The PDK used here is IHP SG13G2 with a modified .lib file: the timing, capacitance and power values were changed, while the .lef, .gds and wire RC files are unchanged. All results below are for the modified .lib, and differ from what the original PDK gives.

==> config.mk <==
export PLATFORM = ihp-sg13g2
export DESIGN_NAME = serial_loader
export DESIGN_NICKNAME = d
export VERILOG_FILES = /design/src/rtl/serial_loader.sv
export SDC_FILE = /design/constraint.sdc
export NUM_CORES = 1
export LEC_CHECK = 0
export ABC_AREA = 1
export CAP_MARGIN = 20
export CELL_PAD_IN_SITES_DETAIL_PLACEMENT = 0
export CELL_PAD_IN_SITES_GLOBAL_PLACEMENT = 1
export CORE_MARGIN = 20
export CORE_UTILIZATION = 54
export CTS_CLUSTER_DIAMETER = 80
export DETAILED_ROUTE_END_ITERATION = 10
export DONT_BUFFER_PORTS = 1
export LIB_FILES = /design/modified/sg13g2_stdcell_typ_1p20V_25C.lib
export PLACE_DENSITY = 0.95
export SLEW_MARGIN = 40
export SYNTH_ARGS = -nofsm -noshare
export SYNTH_HDL_FRONTEND = slang
export SYNTH_SLANG_ARGS = --single-unit
==> constraint.sdc <==
create_clock -name CLK -period 6.8 [get_ports CLK]
set_clock_uncertainty 0.15 [all_clocks]
set_input_delay 1.02 -clock CLK [delete_from_list [all_inputs] [get_ports CLK]]
set_output_delay 1.02 -clock CLK [all_outputs]
set_load 0.02 [all_outputs]
==> src/rtl/serial_loader.sv <==
// UART boot loader: 8N1 receiver feeding a length-prefixed image into instruction memory as packed words.
// Latency: byte valid 1 cycle after stop sample, write strobe 1 cycle later; no backpressure, memory must accept every strobe.
module serial_loader #(
    parameter int WAIT_DIV    = 434,
    parameter int WORD_BYTES  = 4,
    parameter int LEN_BYTES   = 4,
    parameter int ADDR_W      = 14,
    parameter int CHECKSUM_EN = 1
) (
    input  logic                    CLK,
    input  logic                    RST_N,
    input  logic                    rxd,
    output logic                    Rdata_valid,
    output logic [7:0]              receive_data,
    output logic                    mem_we,
    output logic [ADDR_W-1:0]       mem_addr,
    output logic [8*WORD_BYTES-1:0] mem_wdata,
    output logic                    Receive_fin,
    output logic                    frame_err,
    output logic                    cksum_err
);

    localparam logic [31:0] HALF_TICKS = 32'(WAIT_DIV / 2 - 1);
    localparam logic [31:0] FULL_TICKS = 32'(WAIT_DIV - 1);
    localparam logic [31:0] LAST_HDR   = 32'(LEN_BYTES - 1);
    localparam logic [31:0] LAST_LANE  = 32'(WORD_BYTES - 1);

    typedef enum logic [2:0] {
        B_IDLE,
        B_START,
        B_DATA,
        B_STOP,
        B_WAIT_HIGH
    } bit_state_t;

    typedef enum logic [1:0] {
        S_LEN,
        S_DATA,
        S_CKSUM,
        S_FIN
    } load_state_t;

    // ------------------------------------------------------------------
    // Line synchroniser and bit engine
    // ------------------------------------------------------------------
    logic [2:0]  rx_sync;
    logic        rx_s;
    bit_state_t  bit_state;
    logic [31:0] bit_tmr;
    logic [2:0]  bit_idx;
    logic [7:0]  shreg;
    logic        ferr_pulse;

    assign rx_s = rx_sync[2];

    always_ff @(posedge CLK or negedge RST_N) begin
        if (!RST_N) begin
            rx_sync <= 3'b111;
        end else begin
            rx_sync <= {rx_sync[1:0], rxd};
        end
    end

    always_ff @(posedge CLK or negedge RST_N) begin
        if (!RST_N) begin
            bit_state    <= B_IDLE;
            bit_tmr      <= '0;
            bit_idx      <= '0;
            shreg        <= '0;
            Rdata_valid  <= 1'b0;
            receive_data <= '0;
            frame_err    <= 1'b0;
            ferr_pulse   <= 1'b0;
        end else begin
            Rdata_valid <= 1'b0;
            ferr_pulse  <= 1'b0;
            case (bit_state)
                B_IDLE: begin
                    bit_tmr <= '0;
                    if (!rx_s) begin
                        bit_state <= B_START;
                    end
                end
                B_START: begin
                    if (bit_tmr == HALF_TICKS) begin
                        bit_tmr <= '0;
                        bit_idx <= '0;
                        // A line that is high again mid start bit was a glitch.
                        bit_state <= rx_s ? B_IDLE : B_DATA;
                    end else begin
                        bit_tmr <= bit_tmr + 32'd1;
                    end
                end
                B_DATA: begin
                    if (bit_tmr == FULL_TICKS) begin
                        bit_tmr <= '0;
                        shreg   <= {rx_s, shreg[7:1]};
                        bit_idx <= bit_idx + 3'd1;
                        if (bit_idx == 3'd7) begin
                            bit_state <= B_STOP;
                        end
                    end else begin
                        bit_tmr <= bit_tmr + 32'd1;
                    end
                end
                B_STOP: begin
                    if (bit_tmr == FULL_TICKS) begin
                        bit_tmr <= '0;
                        if (rx_s) begin
                            Rdata_valid  <= 1'b1;
                            receive_data <= shreg;
                            bit_state    <= B_IDLE;
                        end else begin
                            frame_err  <= 1'b1;
                            ferr_pulse <= 1'b1;
                            bit_state  <= B_WAIT_HIGH;
                        end
                    end else begin
                        bit_tmr <= bit_tmr + 32'd1;
                    end
                end
                B_WAIT_HIGH: begin
                    if (rx_s) begin
                        bit_state <= B_IDLE;
                    end
                end
                default: bit_state <= B_IDLE;
            endcase
        end
    end

    // ------------------------------------------------------------------
    // Loader FSM
    // ------------------------------------------------------------------
    load_state_t             load_state;
    logic [31:0]             hdr_cnt;
    logic [31:0]             byte_cnt;
    logic [31:0]             len;
    logic [7:0]              sum;
    logic [8*WORD_BYTES-1:0] word_buf;
    logic [ADDR_W-1:0]       word_idx;

    logic [31:0]             len_next;
    logic [31:0]             lane;
    logic [8*WORD_BYTES-1:0] word_next;
    logic                    last_byte;
    logic                    lane_full;

    always_comb begin
        len_next  = len | (32'(receive_data) << {hdr_cnt[1:0], 3'b000});
        lane      = byte_cnt % 32'(WORD_BYTES);
        last_byte = (byte_cnt == len - 32'd1);
        lane_full = (lane == LAST_LANE);
        word_next = word_buf;
        for (int l = 0; l < WORD_BYTES; l++) begin
            if (lane == 32'(l)) begin
                word_next[8*l +: 8] = receive_data;
            end
        end
    end

    always_ff @(posedge CLK or negedge RST_N) begin
        if (!RST_N) begin
            load_state  <= S_LEN;
            hdr_cnt     <= '0;
            byte_cnt    <= '0;
            len         <= '0;
            sum         <= '0;
            word_buf    <= '0;
            word_idx    <= '0;
            mem_we      <= 1'b0;
            mem_addr    <= '0;
            mem_wdata   <= '0;
            Receive_fin <= 1'b0;
            cksum_err   <= 1'b0;
        end else begin
            mem_we <= 1'b0;
            if (ferr_pulse && load_state != S_FIN) begin
                // Abort: any partly filled word is simply never written.
                load_state  <= S_FIN;
                Receive_fin <= 1'b1;
            end else if (Rdata_valid) begin
                case (load_state)
                    S_LEN: begin
                        len <= len_next;
                        if (hdr_cnt == LAST_HDR) begin
                            hdr_cnt  <= '0;
                            byte_cnt <= '0;
                            if (len_next != 32'd0) begin
                                load_state <= S_DATA;
                            end else if (CHECKSUM_EN != 0) begin
                                load_state <= S_CKSUM;
                            end else begin
                                load_state  <= S_FIN;
                                Receive_fin <= 1'b1;
                            end
                        end else begin
                            hdr_cnt <= hdr_cnt + 32'd1;
                        end
                    end
                    S_DATA: begin
                        sum      <= sum + receive_data;
                        byte_cnt <= byte_cnt + 32'd1;
                        if (lane_full || last_byte) begin
                            mem_we    <= 1'b1;
                            mem_addr  <= word_idx;
                            mem_wdata <= word_next;
                            word_idx  <= word_idx + 1'b1;
                            word_buf  <= '0;
                        end else begin
                            word_buf <= word_next;
                        end
                        if (last_byte) begin
                            if (CHECKSUM_EN != 0) begin
                                load_state <= S_CKSUM;
                            end else begin
                                load_state  <= S_FIN;
                                Receive_fin <= 1'b1;
                            end
                        end
                    end
                    S_CKSUM: begin
                        if (receive_data != sum) begin
                            cksum_err <= 1'b1;
                        end
                        load_state  <= S_FIN;
                        Receive_fin <= 1'b1;
                    end
                    default: ;
                endcase
            end
        end
    end

endmodule

==> ihp-sg13g2_excerpts/config.mk <==
# Excerpt of ihp-sg13g2/config.mk
# A value set with ?= is a default, which the design's own settings replace.
export DONT_USE_CELLS += \
sg13g2_lgcp_1 \
sg13g2_sighold \
sg13g2_slgcp_1 \
sg13g2_dfrbp_2
export MIN_ROUTING_LAYER    ?= Metal2
export MAX_ROUTING_LAYER    ?= Metal5
==> ihp-sg13g2_excerpts/tech.lef <==
# Excerpt of ihp-sg13g2/lef/sg13g2_tech.lef
LAYER Metal2
  TYPE ROUTING ;
  DIRECTION VERTICAL ;
  PITCH 0.48 ;
  WIDTH 0.20 ;
END Metal2
LAYER Metal3
  TYPE ROUTING ;
  DIRECTION HORIZONTAL ;
  PITCH 0.42 ;
  WIDTH 0.20 ;
END Metal3
LAYER Metal4
  TYPE ROUTING ;
  DIRECTION VERTICAL ;
  PITCH 0.48 ;
  WIDTH 0.20 ;
END Metal4
LAYER Metal5
  TYPE ROUTING ;
  DIRECTION HORIZONTAL ;
  PITCH 0.42 ;
  WIDTH 0.20 ;
END Metal5
# Excerpt of ihp-sg13g2/lef/sg13g2_stdcell.lef
SITE CoreSite
  CLASS CORE ;
  SIZE 0.48 BY 3.78 ;
END CoreSite
==> ihp-sg13g2_excerpts/setRC.tcl <==
# Excerpt of ihp-sg13g2/setRC.tcl
# kohm/um and pF/um, for estimates until the routed wires are extracted.
set_layer_rc -layer Metal2 -resistance 2.53519E-03 -capacitance 1.69121E-04
set_layer_rc -layer Metal3 -resistance 1.54329E-03 -capacitance 1.82832E-04
set_layer_rc -layer Metal4 -resistance 6.31424E-04 -capacitance 1.66454E-04
set_layer_rc -layer Metal5 -resistance 6.84051E-04 -capacitance 8.57431E-05
set_wire_rc -signal -resistance 2.07259E-03 -capacitance 1.73072E-04
set_wire_rc -clock -resistance 2.48603E-03 -capacitance 1.44812E-04
==> ihp-sg13g2_excerpts/modified/cells.lib <==
/* modified .lib (not the original values) */
/* An excerpt, not the whole library; the values are the modified ones that the flow read. Cells:
   for some kinds of gate, the type with the most total area after synthesis of the first run. Some
   cells of the worst setup path after layout of the first run are included. Some of that path's
   arcs have their delay table, with only the index points near the path's slews and loads. Of an
   arc's conditions, only those that set its delay on the path are kept. The other tables are
   samples, cut to their first index points. Other cells, attributes and tables are omitted. */
/* /design/modified/sg13g2_stdcell_typ_1p20V_25C.lib (modified) */
library (sg13g2_stdcell_typ_1p20V_25C) {
  delay_model : table_lookup;
  capacitive_load_unit (1,pf);
  leakage_power_unit : "1pW";
  time_unit : "1ns";
  voltage_unit : "1V";
  nom_voltage : 1.2;
  power_lut_template (POWER_7x7ds1) {
    variable_1 : input_transition_time;
    variable_2 : total_output_net_capacitance;
  }
  lu_table_template (TIMING_DELAY_7x7ds1) {
    variable_1 : input_net_transition;
    variable_2 : total_output_net_capacitance;
  }
  power_lut_template (passive_POWER_7x1ds1) {
    variable_1 : input_transition_time;
  }
  cell (sg13g2_a21oi_1) {
    area : 9.072;
    cell_leakage_power : 107.608;
    pin (Y) {
      direction : "output";
      function : "!((A1*A2)+B1)";
      timing () {
        related_pin : "A1";
        timing_sense : negative_unate;
        timing_type : combinational;
        cell_fall (TIMING_DELAY_7x7ds1) {
          index_1 ("0.0966, 0.174, 0.3294");
          index_2 ("0.001, 0.0234, 0.039");
          values ( \
            "0.0686326, 0.176287, 0.240891", \
            "0.0868663, 0.213236, 0.281434", \
            "0.112125, 0.271752, 0.351187" \
          );
        }
      }
      internal_power () {
        related_pin : "B1";
        rise_power (POWER_7x7ds1) {
          index_1 ("0.0186, 0.0966");
          index_2 ("0.001, 0.0234");
          values ( \
            "0.00326307, 0.00391413", \
            "0.00317658, 0.00355201" \
          );
        }
      }
    }
    pin (A1) {
      direction : "input";
      capacitance : 0.00268239;
    }
    pin (A2) {
      direction : "input";
      capacitance : 0.00271405;
    }
    pin (B1) {
      direction : "input";
      capacitance : 0.00256168;
    }
  }
  cell (sg13g2_and3_1) {
    area : 12.7008;
    cell_leakage_power : 214.127;
    pin (X) {
      direction : "output";
      function : "(A*B*C)";
    }
    pin (A) {
      direction : "input";
      capacitance : 0.00240893;
    }
    pin (B) {
      direction : "input";
      capacitance : 0.00238869;
    }
    pin (C) {
      direction : "input";
      capacitance : 0.00239636;
    }
  }
  cell (sg13g2_and4_2) {
    area : 16.3296;
    pin (X) {
      direction : "output";
      function : "(A*B*C*D)";
      timing () {
        related_pin : "B";
        timing_sense : positive_unate;
        timing_type : combinational;
        cell_rise (TIMING_DELAY_7x7ds1) {
          index_1 ("0.0186, 0.0966");
          index_2 ("0.001, 0.0468");
          values ( \
            "0.14338, 0.234931", \
            "0.171833, 0.263324" \
          );
        }
      }
    }
    pin (A) {
      direction : "input";
      capacitance : 0.00225499;
    }
    pin (B) {
      direction : "input";
      capacitance : 0.00236795;
    }
    pin (C) {
      direction : "input";
      capacitance : 0.00236587;
    }
    pin (D) {
      direction : "input";
      capacitance : 0.00237224;
    }
  }
  cell (sg13g2_buf_1) {
    area : 7.2576;
    pin (X) {
      direction : "output";
      function : "A";
      timing () {
        related_pin : "A";
        timing_sense : positive_unate;
        timing_type : combinational;
        cell_fall (TIMING_DELAY_7x7ds1) {
          index_1 ("0.0186, 0.0966, 0.174, 0.3294");
          index_2 ("0.0234, 0.039");
          values ( \
            "0.135943, 0.179895", \
            "0.179091, 0.223127", \
            "0.205965, 0.250138", \
            "0.245182, 0.289236" \
          );
        }
      }
    }
    pin (A) {
      direction : "input";
      capacitance : 0.00230866;
    }
  }
  cell (sg13g2_buf_8) {
    area : 23.5872;
    cell_leakage_power : 526.444;
    pin (X) {
      direction : "output";
      function : "A";
    }
    pin (A) {
      direction : "input";
      capacitance : 0.0087371;
    }
  }
  cell (sg13g2_dfrbpq_1) {
    area : 48.9888;
    cell_leakage_power : 393.097;
    pin (Q) {
      direction : "output";
      function : "IQ";
      timing () {
        related_pin : "CLK";
        timing_sense : non_unate;
        timing_type : rising_edge;
        cell_fall (TIMING_DELAY_7x7ds1) {
          index_1 ("0.0186, 0.0966, 0.174");
          index_2 ("0.001, 0.0234");
          values ( \
            "0.152742, 0.207027", \
            "0.189975, 0.244384", \
            "0.215005, 0.269386" \
          );
        }
      }
    }
    pin (CLK) {
      direction : "input";
      capacitance : 0.00213265;
      internal_power () {
        rise_power (passive_POWER_7x1ds1) {
          index_1 ("0.0186, 0.0966, 0.174");
          values ( \
            "0.0123724, 0.0119398, 0.0119693" \
          );
        }
      }
    }
    pin (D) {
      direction : "input";
      capacitance : 0.00109311;
    }
    pin (RESET_B) {
      direction : "input";
      capacitance : 0.00391673;
    }
    ff (IQ,IQN) {
      clear : "RESET_B'";
      clocked_on : "CLK";
      next_state : "D";
    }
  }
  cell (sg13g2_inv_1) {
    area : 5.4432;
    cell_leakage_power : 66.1534;
    pin (Y) {
      direction : "output";
      function : "!(A)";
      timing () {
        related_pin : "A";
        timing_sense : negative_unate;
        timing_type : combinational;
        cell_rise (TIMING_DELAY_7x7ds1) {
          index_1 ("0.0186, 0.0966, 0.174");
          index_2 ("0.001, 0.0234");
          values ( \
            "0.0187139, 0.0772562", \
            "0.0362484, 0.115915", \
            "0.045008, 0.146537" \
          );
        }
      }
      internal_power () {
        related_pin : "A";
        rise_power (POWER_7x7ds1) {
          index_1 ("0.0186, 0.0966");
          index_2 ("0.001, 0.0234, 0.039");
          values ( \
            "0.00265715, 0.00341693, 0.00340648", \
            "0.00265636, 0.00299399, 0.00312814" \
          );
        }
      }
    }
    pin (A) {
      direction : "input";
      capacitance : 0.00232263;
    }
  }
  cell (sg13g2_nand2_1) {
    area : 7.2576;
    cell_leakage_power : 58.4968;
    pin (Y) {
      direction : "output";
      function : "!(A*B)";
      timing () {
        related_pin : "A";
        timing_sense : negative_unate;
        timing_type : combinational;
        cell_rise (TIMING_DELAY_7x7ds1) {
          index_1 ("0.0186, 0.0966, 0.174");
          index_2 ("0.001, 0.0234, 0.039");
          values ( \
            "0.0363488, 0.138976, 0.208154", \
            "0.069929, 0.207221, 0.278866", \
            "0.0866869, 0.261293, 0.341494" \
          );
        }
      }
    }
    pin (A) {
      direction : "input";
      capacitance : 0.00230874;
    }
    pin (B) {
      direction : "input";
      capacitance : 0.0023825;
    }
  }
  cell (sg13g2_nor2_1) {
    area : 7.2576;
    cell_leakage_power : 100.337;
    pin (Y) {
      direction : "output";
      function : "!(A+B)";
      timing () {
        related_pin : "A";
        timing_sense : negative_unate;
        timing_type : combinational;
        cell_rise (TIMING_DELAY_7x7ds1) {
          index_1 ("0.0186, 0.0966");
          index_2 ("0.001, 0.0234, 0.039");
          values ( \
            "0.0654387, 0.269751, 0.409806", \
            "0.102353, 0.318302, 0.458829" \
          );
        }
      }
    }
    pin (A) {
      direction : "input";
      capacitance : 0.00252376;
    }
    pin (B) {
      direction : "input";
      capacitance : 0.00242282;
    }
  }
  cell (sg13g2_o21ai_1) {
    area : 9.072;
    cell_leakage_power : 103.845;
    pin (Y) {
      direction : "output";
      function : "!((A1+A2)*B1)";
      timing () {
        related_pin : "A1";
        timing_sense : negative_unate;
        timing_type : combinational;
        cell_rise (TIMING_DELAY_7x7ds1) {
          index_1 ("0.0186, 0.0966");
          index_2 ("0.001, 0.0234");
          values ( \
            "0.0835519, 0.279534", \
            "0.119185, 0.32004" \
          );
        }
      }
    }
    pin (A1) {
      direction : "input";
      capacitance : 0.00293325;
    }
    pin (A2) {
      direction : "input";
      capacitance : 0.00290632;
    }
    pin (B1) {
      direction : "input";
      capacitance : 0.00279238;
    }
  }
  cell (sg13g2_xnor2_1) {
    area : 14.5152;
    cell_leakage_power : 183.081;
    pin (Y) {
      direction : "output";
      function : "!(A^B)";
      timing () {
        related_pin : "B";
        timing_sense : positive_unate;
        timing_type : combinational;
        when : "A";
        cell_fall (TIMING_DELAY_7x7ds1) {
          index_1 ("0.174, 0.3294");
          index_2 ("0.001, 0.0234");
          values ( \
            "0.192112, 0.338135", \
            "0.238015, 0.388102" \
          );
        }
      }
    }
    pin (A) {
      direction : "input";
      capacitance : 0.0047223;
    }
    pin (B) {
      direction : "input";
      capacitance : 0.00427418;
    }
  }
}
The following results are with the modified .lib, not the original.
The excerpt's cells in the synthesized netlist of the first run.
Cells by type: dfrbpq_1 (number 261, total area 12786.1 um^2); a21oi_1 (number 279, total area 2531.1 um^2); inv_1 (number 331, total area 1801.7 um^2); nor2_1 (number 209, total area 1516.8 um^2); xnor2_1 (number 63, total area 914.5 um^2); and3_1 (number 46, total area 584.2 um^2); buf_8 (number 19, total area 448.2 um^2); buf_1 (number 39, total area 283.0 um^2); nand2_1 (number 36, total area 261.3 um^2); o21ai_1 (number 16, total area 145.2 um^2); and4_2 (number 1, total area 16.3 um^2); types not in the excerpt (22) (number 363, total area 3788.1 um^2); all cells (number 1663, total area 25076.5 um^2).

Slew, load and delay along the final worst setup path of the first run. With extracted wires. A load is pins plus wire; the timer also models wire resistance, so a delay can differ from the table's value at that load.

Path kind: reg-to-reg. Launch clock arrival: 0.4000 ns.

Arcs: dfrbpq_1 (arc CLK -> Q, edges rise -> fall, input wire delay 0.0000 ns, input slew 0.0314 ns, fanout 4, output load 0.0159 pF, arc delay 0.1948 ns); inv_1 (arc A -> Y, edges fall -> rise, input wire delay 0.0001 ns, input slew 0.0561 ns, fanout 4, output load 0.0152 pF, arc delay 0.0706 ns); and3_1 (arc C -> X, edges rise -> rise, input wire delay 0.0001 ns, input slew 0.0672 ns, fanout 5, output load 0.0172 pF, arc delay 0.1618 ns); and4_2 (arc B -> X, edges rise -> rise, input wire delay 0.0002 ns, input slew 0.0786 ns, fanout 4, output load 0.0175 pF, arc delay 0.1982 ns); and3_1 (arc A -> X, edges rise -> rise, input wire delay 0.0002 ns, input slew 0.0627 ns, fanout 4, output load 0.0148 pF, arc delay 0.1422 ns); and3_1 (arc A -> X, edges rise -> rise, input wire delay 0.0001 ns, input slew 0.0699 ns, fanout 5, output load 0.0181 pF, arc delay 0.1551 ns); and3_1 (arc A -> X, edges rise -> rise, input wire delay 0.0002 ns, input slew 0.0819 ns, fanout 4, output load 0.0148 pF, arc delay 0.1493 ns); and3_1 (arc A -> X, edges rise -> rise, input wire delay 0.0001 ns, input slew 0.0699 ns, fanout 4, output load 0.0158 pF, arc delay 0.1479 ns); and3_1 (arc A -> X, edges rise -> rise, input wire delay 0.0001 ns, input slew 0.0734 ns, fanout 4, output load 0.0145 pF, arc delay 0.1452 ns); and3_1 (arc A -> X, edges rise -> rise, input wire delay 0.0001 ns, input slew 0.0689 ns, fanout 4, output load 0.0146 pF, arc delay 0.1440 ns); and3_1 (arc A -> X, edges rise -> rise, input wire delay 0.0000 ns, input slew 0.0692 ns, fanout 4, output load 0.0158 pF, arc delay 0.1479 ns); and3_1 (arc A -> X, edges rise -> rise, input wire delay 0.0001 ns, input slew 0.0736 ns, fanout 4, output load 0.0151 pF, arc delay 0.1472 ns); (+5 left out); xnor2_1 (arc B -> Y, edges fall -> fall, input wire delay 0.0002 ns, input slew 0.2464 ns, fanout 1, output load 0.0064 pF, arc delay 0.2489 ns); a21oi_2 (arc B1 -> Y, edges fall -> rise, input wire delay 0.0001 ns, input slew 0.1092 ns, fanout 2, output load 0.0104 pF, arc delay 0.0990 ns); a21oi_2 (arc A2 -> Y, edges rise -> fall, input wire delay 0.0001 ns, input slew 0.0795 ns, fanout 6, output load 0.0350 pF, arc delay 0.1397 ns); buf_1 (arc A -> X, edges fall -> fall, input wire delay 0.0007 ns, input slew 0.1215 ns, fanout 8, output load 0.0352 pF, arc delay 0.2207 ns); inv_4 (arc A -> Y, edges fall -> rise, input wire delay 0.0003 ns, input slew 0.1446 ns, fanout 5, output load 0.0180 pF, arc delay 0.0508 ns); buf_1 (arc A -> X, edges rise -> rise, input wire delay 0.0001 ns, input slew 0.0406 ns, fanout 8, output load 0.0337 pF, arc delay 0.1931 ns); buf_1 (arc A -> X, edges rise -> rise, input wire delay 0.0008 ns, input slew 0.1799 ns, fanout 7, output load 0.0312 pF, arc delay 0.2438 ns); buf_1 (arc A -> X, edges rise -> rise, input wire delay 0.0006 ns, input slew 0.1683 ns, fanout 8, output load 0.0293 pF, arc delay 0.2337 ns); buf_1 (arc A -> X, edges rise -> rise, input wire delay 0.0004 ns, input slew 0.1586 ns, fanout 8, output load 0.0327 pF, arc delay 0.2422 ns); a21oi_1 (arc A1 -> Y, edges rise -> fall, input wire delay 0.0004 ns, input slew 0.1755 ns, fanout 1, output load 0.0033 pF, arc delay 0.0999 ns); a21oi_1 (arc B1 -> Y, edges fall -> rise, input wire delay 0.0000 ns, input slew 0.0660 ns, fanout 1, output load 0.0038 pF, arc delay 0.0779 ns); inv_1 (arc A -> Y, edges rise -> fall, input wire delay 0.0000 ns, input slew 0.0643 ns, fanout 1, output load 0.0016 pF, arc delay 0.0303 ns).

Arrival time: 5.0900 ns. Data required time: 6.9389 ns. Path slack: 1.8488 ns.

The following results are with the modified .lib, not the original.
==> metrics.md, run 1 <==
| Metric | Value |
|---|---|
| Max Slew Vio Count | 0 |
| Clock sink count | 261 |
| Hold-critical path depth | 0 |
| Yosys cell types | 33 |
| Post-Synthesis Cell Area | 0.02508 mm2 |
| Predominant post-synthesis flop cell | sg13g2_dfrbpq_1 |
| Syn_area_per_cell | 15.08 um2 |
| Data required time at the worst endpoint | 6.94 ns |
| Cell at the root of the clock tree | sg13g2_buf_8 |
| Total of cells resized after clock tree synthesis | 0 |
| Initial core utilization | 55.09% |
| Worst IR Drop VDD | 2971 uV |
| Highest clock rate | 0.2020 GHz |
| Total CTS buffers | 42 |
| Start of the worst register-to-register path | len[0] |
| Clock slew at the register clock pins of the worst setup and hold paths | 0.03 ns |
| Slowest cell delay on critical path | 0.29 ns |
| TAP cells | 0 |
| Post-route design area | 0.02681 mm2 |
| Number of global-route vias before repair | 10870 |
| Cell repeated most along the worst path | sg13g2_and3_1 |
| Grt ovf | 0 |
| Final setup viols | 0 |
| Worst slew slack as a fraction of its limit | 72.52% |
| CTS tree | done |
| Hold Crit Start | rx_sync[1] |
| Accumulated negative setup slack | 0 ns |
| Worst-path fanout max | 8 |
| Hold buffer count at cts | 0 |
| Worst Hold Margin | 0.04410 ns |
| Switching portion of total power | 11.17% |
| Result of the run | finished, final reports clean |
| I/O Pins | 62 |
| Worst Tran Pin Value | 0.6889 ns |
| GRT Overall Usage | 8.423% |
| Area Growth Syn to Fin | 6.916% |
| Combinational group share of total power | 2.1% |
| Final critical-path required period | 4.951 ns |
| Flop-to-flop setup slack | 1.85 ns |
| Terminating pin of the worst hold path | rx_sync[2] |
| Vias per cell | 6.273 |
| Fin. Hold Viols | 0 |
| First-pass GRT wire length | 68060 um |
| Metal3 wire length | 17840 um |
| Initial antenna violation count | 0 |
| Capture point of the worst reg-to-reg path | word_idx[4] |
| Internal | 3.920 mW |
| Sequential Power Share | 53.4% |
| Average wire length per cell after detail routing | 24.06 um |
| # Max-Cap Violations | 0 |
| Total inserted antenna cells | 0 |
| Fraction of synthesized cell area taken by the top area cell type | 50.99% |
| RSZ-0062 raised after global routing | no |
| First-pass iteration count of the detailed router | 4 |
| R2r worst-path depth | 28 |
| Share of final-layout standard cells stronger than drive strength 1 | 5.804% |
| Net switching power figure | 493.2 uW |
| Clock latency on the worst-skew pair | 0.40 ns |
| Part of the total power dissipated in the clock network | 44.5% |
| Yosys top cell by area | sg13g2_dfrbpq_1 |
| Height of the die | 255.5 um |
| Synthesis warning total | 1 |
| Overall die area | 0.06528 mm2 |
| Highest metal layer with signal wires | Metal4 |
| Dominant cell by count in the synthesized netlist | sg13g2_inv_1 |
| CP Capture Type | flop |
| Row count | 56 |
| Total of buffers placed on input and output ports | 0 |
| DRC marker count from the first detailed-route iteration | 606 |
| Number of DRC violations after detailed routing | 0 |
| Wire length reported by the detailed router | 41450 um |
| Largest net degree at the start of global routing | 262 |
| Synthesized net count | 1666 |
| Post-synthesis cell count | 1663 |
| Tcrit/Tclk final | 72.81% |
| Max Buffers Root-to-Sink | 3 |
| Post-synthesis sequential element count | 261 |
| Power Density | 164.6 mW/mm2 |
| Critical Path Source Type | flop |
| Amount of wire on Metal4 after detailed routing | 1194 um |
| Leading cell types by total area after synthesis | sg13g2_dfrbpq_1 (51%), sg13g2_a21oi_1 (10%), sg13g2_inv_1 (7.2%) |
| Core outline area | 0.04552 mm2 |
| Synth cell count leaders | sg13g2_inv_1 (331), sg13g2_a21oi_1 (279), sg13g2_dfrbpq_1 (261), sg13g2_nor2_1 (209), sg13g2_xnor2_1 (63) |
| Number of max-fanout violations in the final report | 0 |
| Hold crit path type | reg2reg |
| Final ANT Viol Nets | 0 |
| WL Metal2 | 22420 um |
| Area of placed instances | 0.02476 mm2 |
| Pleak | 1417 nW |
| Die width | 255.5 um |
| Layout Nets | 1720 |
| Number of post-CTS setup repair buffers | 0 |
| Count of buffering cells on the critical path with inverters included | 8 |
| Arrival @ worst endpoint | 5.09 ns |
| Start-to-end type of the worst setup path | reg2reg |
| Sequential share of the synthesized area | 50.99% |
| H-tree depth | 3 |
| Master of the slowest instance on the critical path | sg13g2_nand3_1 |
| Number of vias in the routed layout | 10810 |
| Final weighted congestion in routability-driven placement | 0.4817 |
| Detailed placer's ending HPWL | 30020 um |
| Dominant delay contributor by cell family on the critical path | simple AND/OR/NAND/NOR gates |
[registers in the layout, indices dropped and copies added (netlist names), 14 cells and up]
name,count
hdr_cnt,32
mem_wdata,32
len,32
word_buf,32
mem_addr,14
byte_cnt,32
bit_tmr,32
word_idx,14
[through the flow]
| step | power (mW) | std cells | worst slack (ns) | util (%) |
|---|---|---|---|---|
| floorplan | 2.449 | 1663 | 2.362 | - |
| global route | 4.489 | 1723 | 1.258 | 58.90 |
| detailed placement | 2.474 | 1673 | 1.947 | 54.40 |
| finish | 4.414 | 1723 | 1.849 | 58.90 |
| global placement | 2.471 | 1673 | 2.125 | 54.40 |
| CTS | 4.424 | 1723 | 1.903 | 58.90 |
[power groups by stage]
stage / logic [mW] / registers, mW / clock network (mW)
global route: 0.107 / 2.36 / 2.03
detailed placement: 0.0946 / 2.38 / 0
CTS: 0.0938 / 2.36 / 1.97
global placement: 0.0917 / 2.38 / 0
finish: 0.0932 / 2.36 / 1.96
floorplan: 0.0716 / 2.38 / 0
[worst register-to-register path, delay by kind of cell, from the launching register on]
family | cells | stage delay, ns
AO/OA/AOI/OAI | 4 | 0.42
XOR/XNOR | 1 | 0.25
buffers and inverters | 8 | 1.27
flip-flops | 1 | 0.19
AND/OR/NAND/NOR | 15 | 2.55
[area by class of cell]
type / count / area (um2)
Sequential cell: 261 / 12790
Inverter: 336 / 1845
Timing Repair Buffer: 84 / 609.6
Multi-Input combinational cell: 992 / 9522
Fill cell: 2330 / 18710
Clock buffer: 50 / 2050
[how the worst max path moves through the flow]
stage / startpoint / to / slack [ns] / cells after the start
6_report: len[0] / word_idx[4] / 1.85 / 28
4_1_cts: len[1] / word_idx[4] / 1.90 / 28
5_1_grt: len[1] / word_idx[4] / 1.26 / 28
3_5_place_dp: len[0] / word_idx[4] / 1.95 / 28
2_1_floorplan: len[0] / mem_wdata[25] / 2.36 / 36
3_3_place_gp: len[0] / word_idx[4] / 2.13 / 28
[placed cells by master (no fill, tap or decap), drive strengths merged, types with 14 or more instances in the layout]
cell      n
dfrbpq  261
o21ai    16
nor2    223
xor2     14
inv     336
nand3    22
a22oi    57
a21oi   284
nor4     42
nor3     57
xnor2    63
and2     56
nor2b    31
nand2    52
buf     134
nand4    15
and3     46
[per-layer routing]
| layer | vias up | global-route usage, % |
|---|---|---|
| Metal1 | 5693 | - |
| Metal5 | - | 0 |
| Metal3 | 177 | 13.12 |
| Metal4 | 0 | 0.1466 |
| Metal2 | 4939 | 21.32 |
[kinds of logic (layout without fill, tap and decap cells)]
logic type / after synthesis / count (layout) / synth area share, %
compound gates: 363 / 363 / 13.74
xor+xnor: 77 / 77 / 4.457
buf+inv: 410 / 470 / 11.05
flops: 261 / 261 / 50.99
simple gates: 552 / 552 / 19.77
No activity file was read; power rests on OpenSTA's default activity.
==> run 2, diff against run 1 <==
- CORE_UTILIZATION: 54 -> 50
- PLACE_DENSITY: 0.95 -> 0.9
- clock period: 6.8 -> 5.04 ns (I/O delays scaled with it)
The following results are with the modified .lib, not the original.
==> metrics.md, run 2 (same netlist as run 1, synthesis figures left out) <==
| Metric | Value |
|---|---|
| Worst slew slack as a fraction of its limit | 77.90% (+5.4 points) |
| Clock latency on the worst-skew pair | 0.41 ns (about the same) |
| Cell at the root of the clock tree | sg13g2_buf_8 |
| TAP cells | 0 (unchanged) |
| Master of the slowest instance on the critical path | sg13g2_nor4_2 |
| Area Growth Syn to Fin | 7.047% |
| Total inserted antenna cells | 0 (unchanged) |
| Overall die area | 0.06967 mm2 (+6.7%) |
| Worst setup slack before clock tree synthesis | 0.4234 ns (-1.524 ns) |
| Hold-critical path depth | 0 (unchanged) |
| Final critical-path required period | 4.544 ns (-0.4074 ns) |
| Number of max-fanout violations in the final report | 0 (unchanged) |
| Hold buffer count at cts | 0 (unchanged) |
| Power Density | 221.5 mW/mm2 (+35%) |
| Final setup viols | 0 (unchanged) |
| Total CTS buffers | 42 (unchanged) |
| I/O Pins | 62 (unchanged) |
| Start of the worst register-to-register path | Rdata_valid |
| Terminating pin of the worst hold path | rx_sync[2] |
| Wire length reported by the detailed router | 40850 um (-1.4%) |
| Arrival @ worst endpoint | 4.67 ns (-0.42 ns) |
| DRC marker count from the first detailed-route iteration | 466 (-23%) |
| H-tree depth | 3 (unchanged) |
| Clock slew at the register clock pins of the worst setup and hold paths | 0.03 ns (about the same) |
| Accumulated negative setup slack | 0 ns (unchanged) |
| Number of global-route vias before repair | 10830 (-0.39%) |
| Flop-to-flop setup slack | 0.50 ns (-1.35 ns) |
| Critical Path Source Type | flop |
| Row count | 58 (+3.6%) |
| Clock sink count | 261 (unchanged) |
| CTS tree | done |
| CP Capture Type | flop |
| Worst IR Drop VDD | 3619 uV (+22%) |
| Highest clock rate | 0.2201 GHz (+9.0%) |
| R2r worst-path depth | 29 (+3.6%) |
| GRT Overall Usage | 7.775% (-0.65 points) |
| Crit path setup slack, layout | 0.4962 ns (-1.353 ns) |
| Data required time at the worst endpoint | 5.16 ns (-1.78 ns) |
| Number of DRC violations after detailed routing | 0 (unchanged) |
| Vias per cell | 6.208 (-1.0%) |
| Result of the run | finished, final reports clean |
| Pleak | 1639 nW (+16%) |
| Final weighted congestion in routability-driven placement | 0.4744 (-1.5%) |
| Number of vias in the routed layout | 10730 (-0.69%) |
| Hold Crit Start | rx_sync[1] |
| Max Buffers Root-to-Sink | 3 (unchanged) |
| Core outline area | 0.04904 mm2 (+7.7%) |
| Layout Nets | 1724 (+0.23%) |
| Die width | 264.0 um (+3.3%) |
| Worst Tran Pin Value | 0.5541 ns (-0.1348 ns) |
| Largest net degree at the start of global routing | 262 (unchanged) |
| Initial antenna violation count | 0 (unchanged) |
| Most frequent cells in the layout | sg13g2_inv_1 (331), sg13g2_a21oi_1 (279), sg13g2_dfrbpq_1 (260), sg13g2_nor2_1 (209), sg13g2_buf_1 (89) |
| Final ANT Viol Nets | 0 (unchanged) |
| Most common library cell in the layout ignoring fill and taps | sg13g2_inv_1 |
| Height of the die | 264.0 um (+3.3%) |
| Total of buffers placed on input and output ports | 0 (unchanged) |
| Slowest cell delay on critical path | 0.26 ns (-0.03 ns) |
| Util after Layout | 54.74% (-4.2 points) |
| Hold crit path type | reg2reg |
| Share of final-layout standard cells stronger than drive strength 1 | 5.899% (+0.096 points) |
| Fin. Hold Viols | 0 (unchanged) |
| Average wire length per cell after detail routing | 23.63 um (-1.8%) |
| First-pass GRT wire length | 66790 um (-1.9%) |
| RSZ-0062 raised after global routing | no |
| Grt ovf | 0 (unchanged) |
| Initial core utilization | 51.14% (-4.0 points) |
| Detailed placer's ending HPWL | 29460 um (-1.9%) |
| First-pass iteration count of the detailed router | 5 (+1) |
| Worst-path fanout max | 4 (-4) |
| # Max-Cap Violations | 0 (unchanged) |
| Capture point of the worst reg-to-reg path | hdr_cnt[27] |
| Cell repeated most along the worst path | sg13g2_nand2_2 |
| Tcrit/Tclk final | 90.15% (+17 points) |
| Max Slew Vio Count | 0 (unchanged) |
| Start-to-end type of the worst setup path | reg2reg |
-- run 2: cell types whose count changed in the layout (fill, tap and decap cells not counted), sizes merged --
cell	change
buf	+6
-- run 2: repair_timing --
item	in CTS	in global routing
endpoints found under the setup margin	0	1
resized for setup	0	1
setup buffers	0	3
-- run 2: worst max-delay path: cells and delay by family, from the launching register on --
kind | cells | cell delay, ns
buf+inv | 1 | 0.07
simple gates | 27 | 3.80
xor+xnor | 1 | 0.15
flops | 1 | 0.24
-- run 2: how the worst max path moves through the flow --
stage                     start             to  cells after the start  slack [ns]
floorplan                len[0]  mem_wdata[27]                     36        0.60
global placement    Rdata_valid    hdr_cnt[27]                     29        0.66
detailed placement  Rdata_valid    hdr_cnt[27]                     29        0.42
CTS                 Rdata_valid    hdr_cnt[27]                     29        0.41
global route        Rdata_valid    hdr_cnt[27]                     29        0.01
finish              Rdata_valid    hdr_cnt[27]                     29        0.50
-- run 2: area by class of cell --
type,count,area [um2]
multi-input combinational,992,9522
fill,2702,22190
inverter,336,1845
clock buffer,52,2048
sequential,261,12790
timing repair buffer,88,642.3
-- run 2: routing by layer --
layer | track usage [%] | wire length (um) | share of wire (%)
Metal4 | 0.06238 | 882 | 2.2
Metal3 | 11.96 | 17240 | 42
Metal2 | 19.93 | 22730 | 56
Metal5 | 0 | 0 | 0
-- run 2: through the flow --
stage	hold slack (ns)	total power, mW	cells	cell area, um2
finish	0.04031	5.947	1729	26850
CTS	0.04176	5.962	1726	26820
floorplan	0.03060	3.305	1663	25080
global route	0.04258	6.052	1729	26850
detailed placement	0.03332	3.340	1674	24770
global placement	0.03166	3.334	1674	24770
-- run 2: report_power, final --
group,total (mW),internal (mW),switching (mW)
sequential,3.18,3.17,0.0131
clock,2.64,2.06,0.579
combinational,0.127,0.0491,0.0776
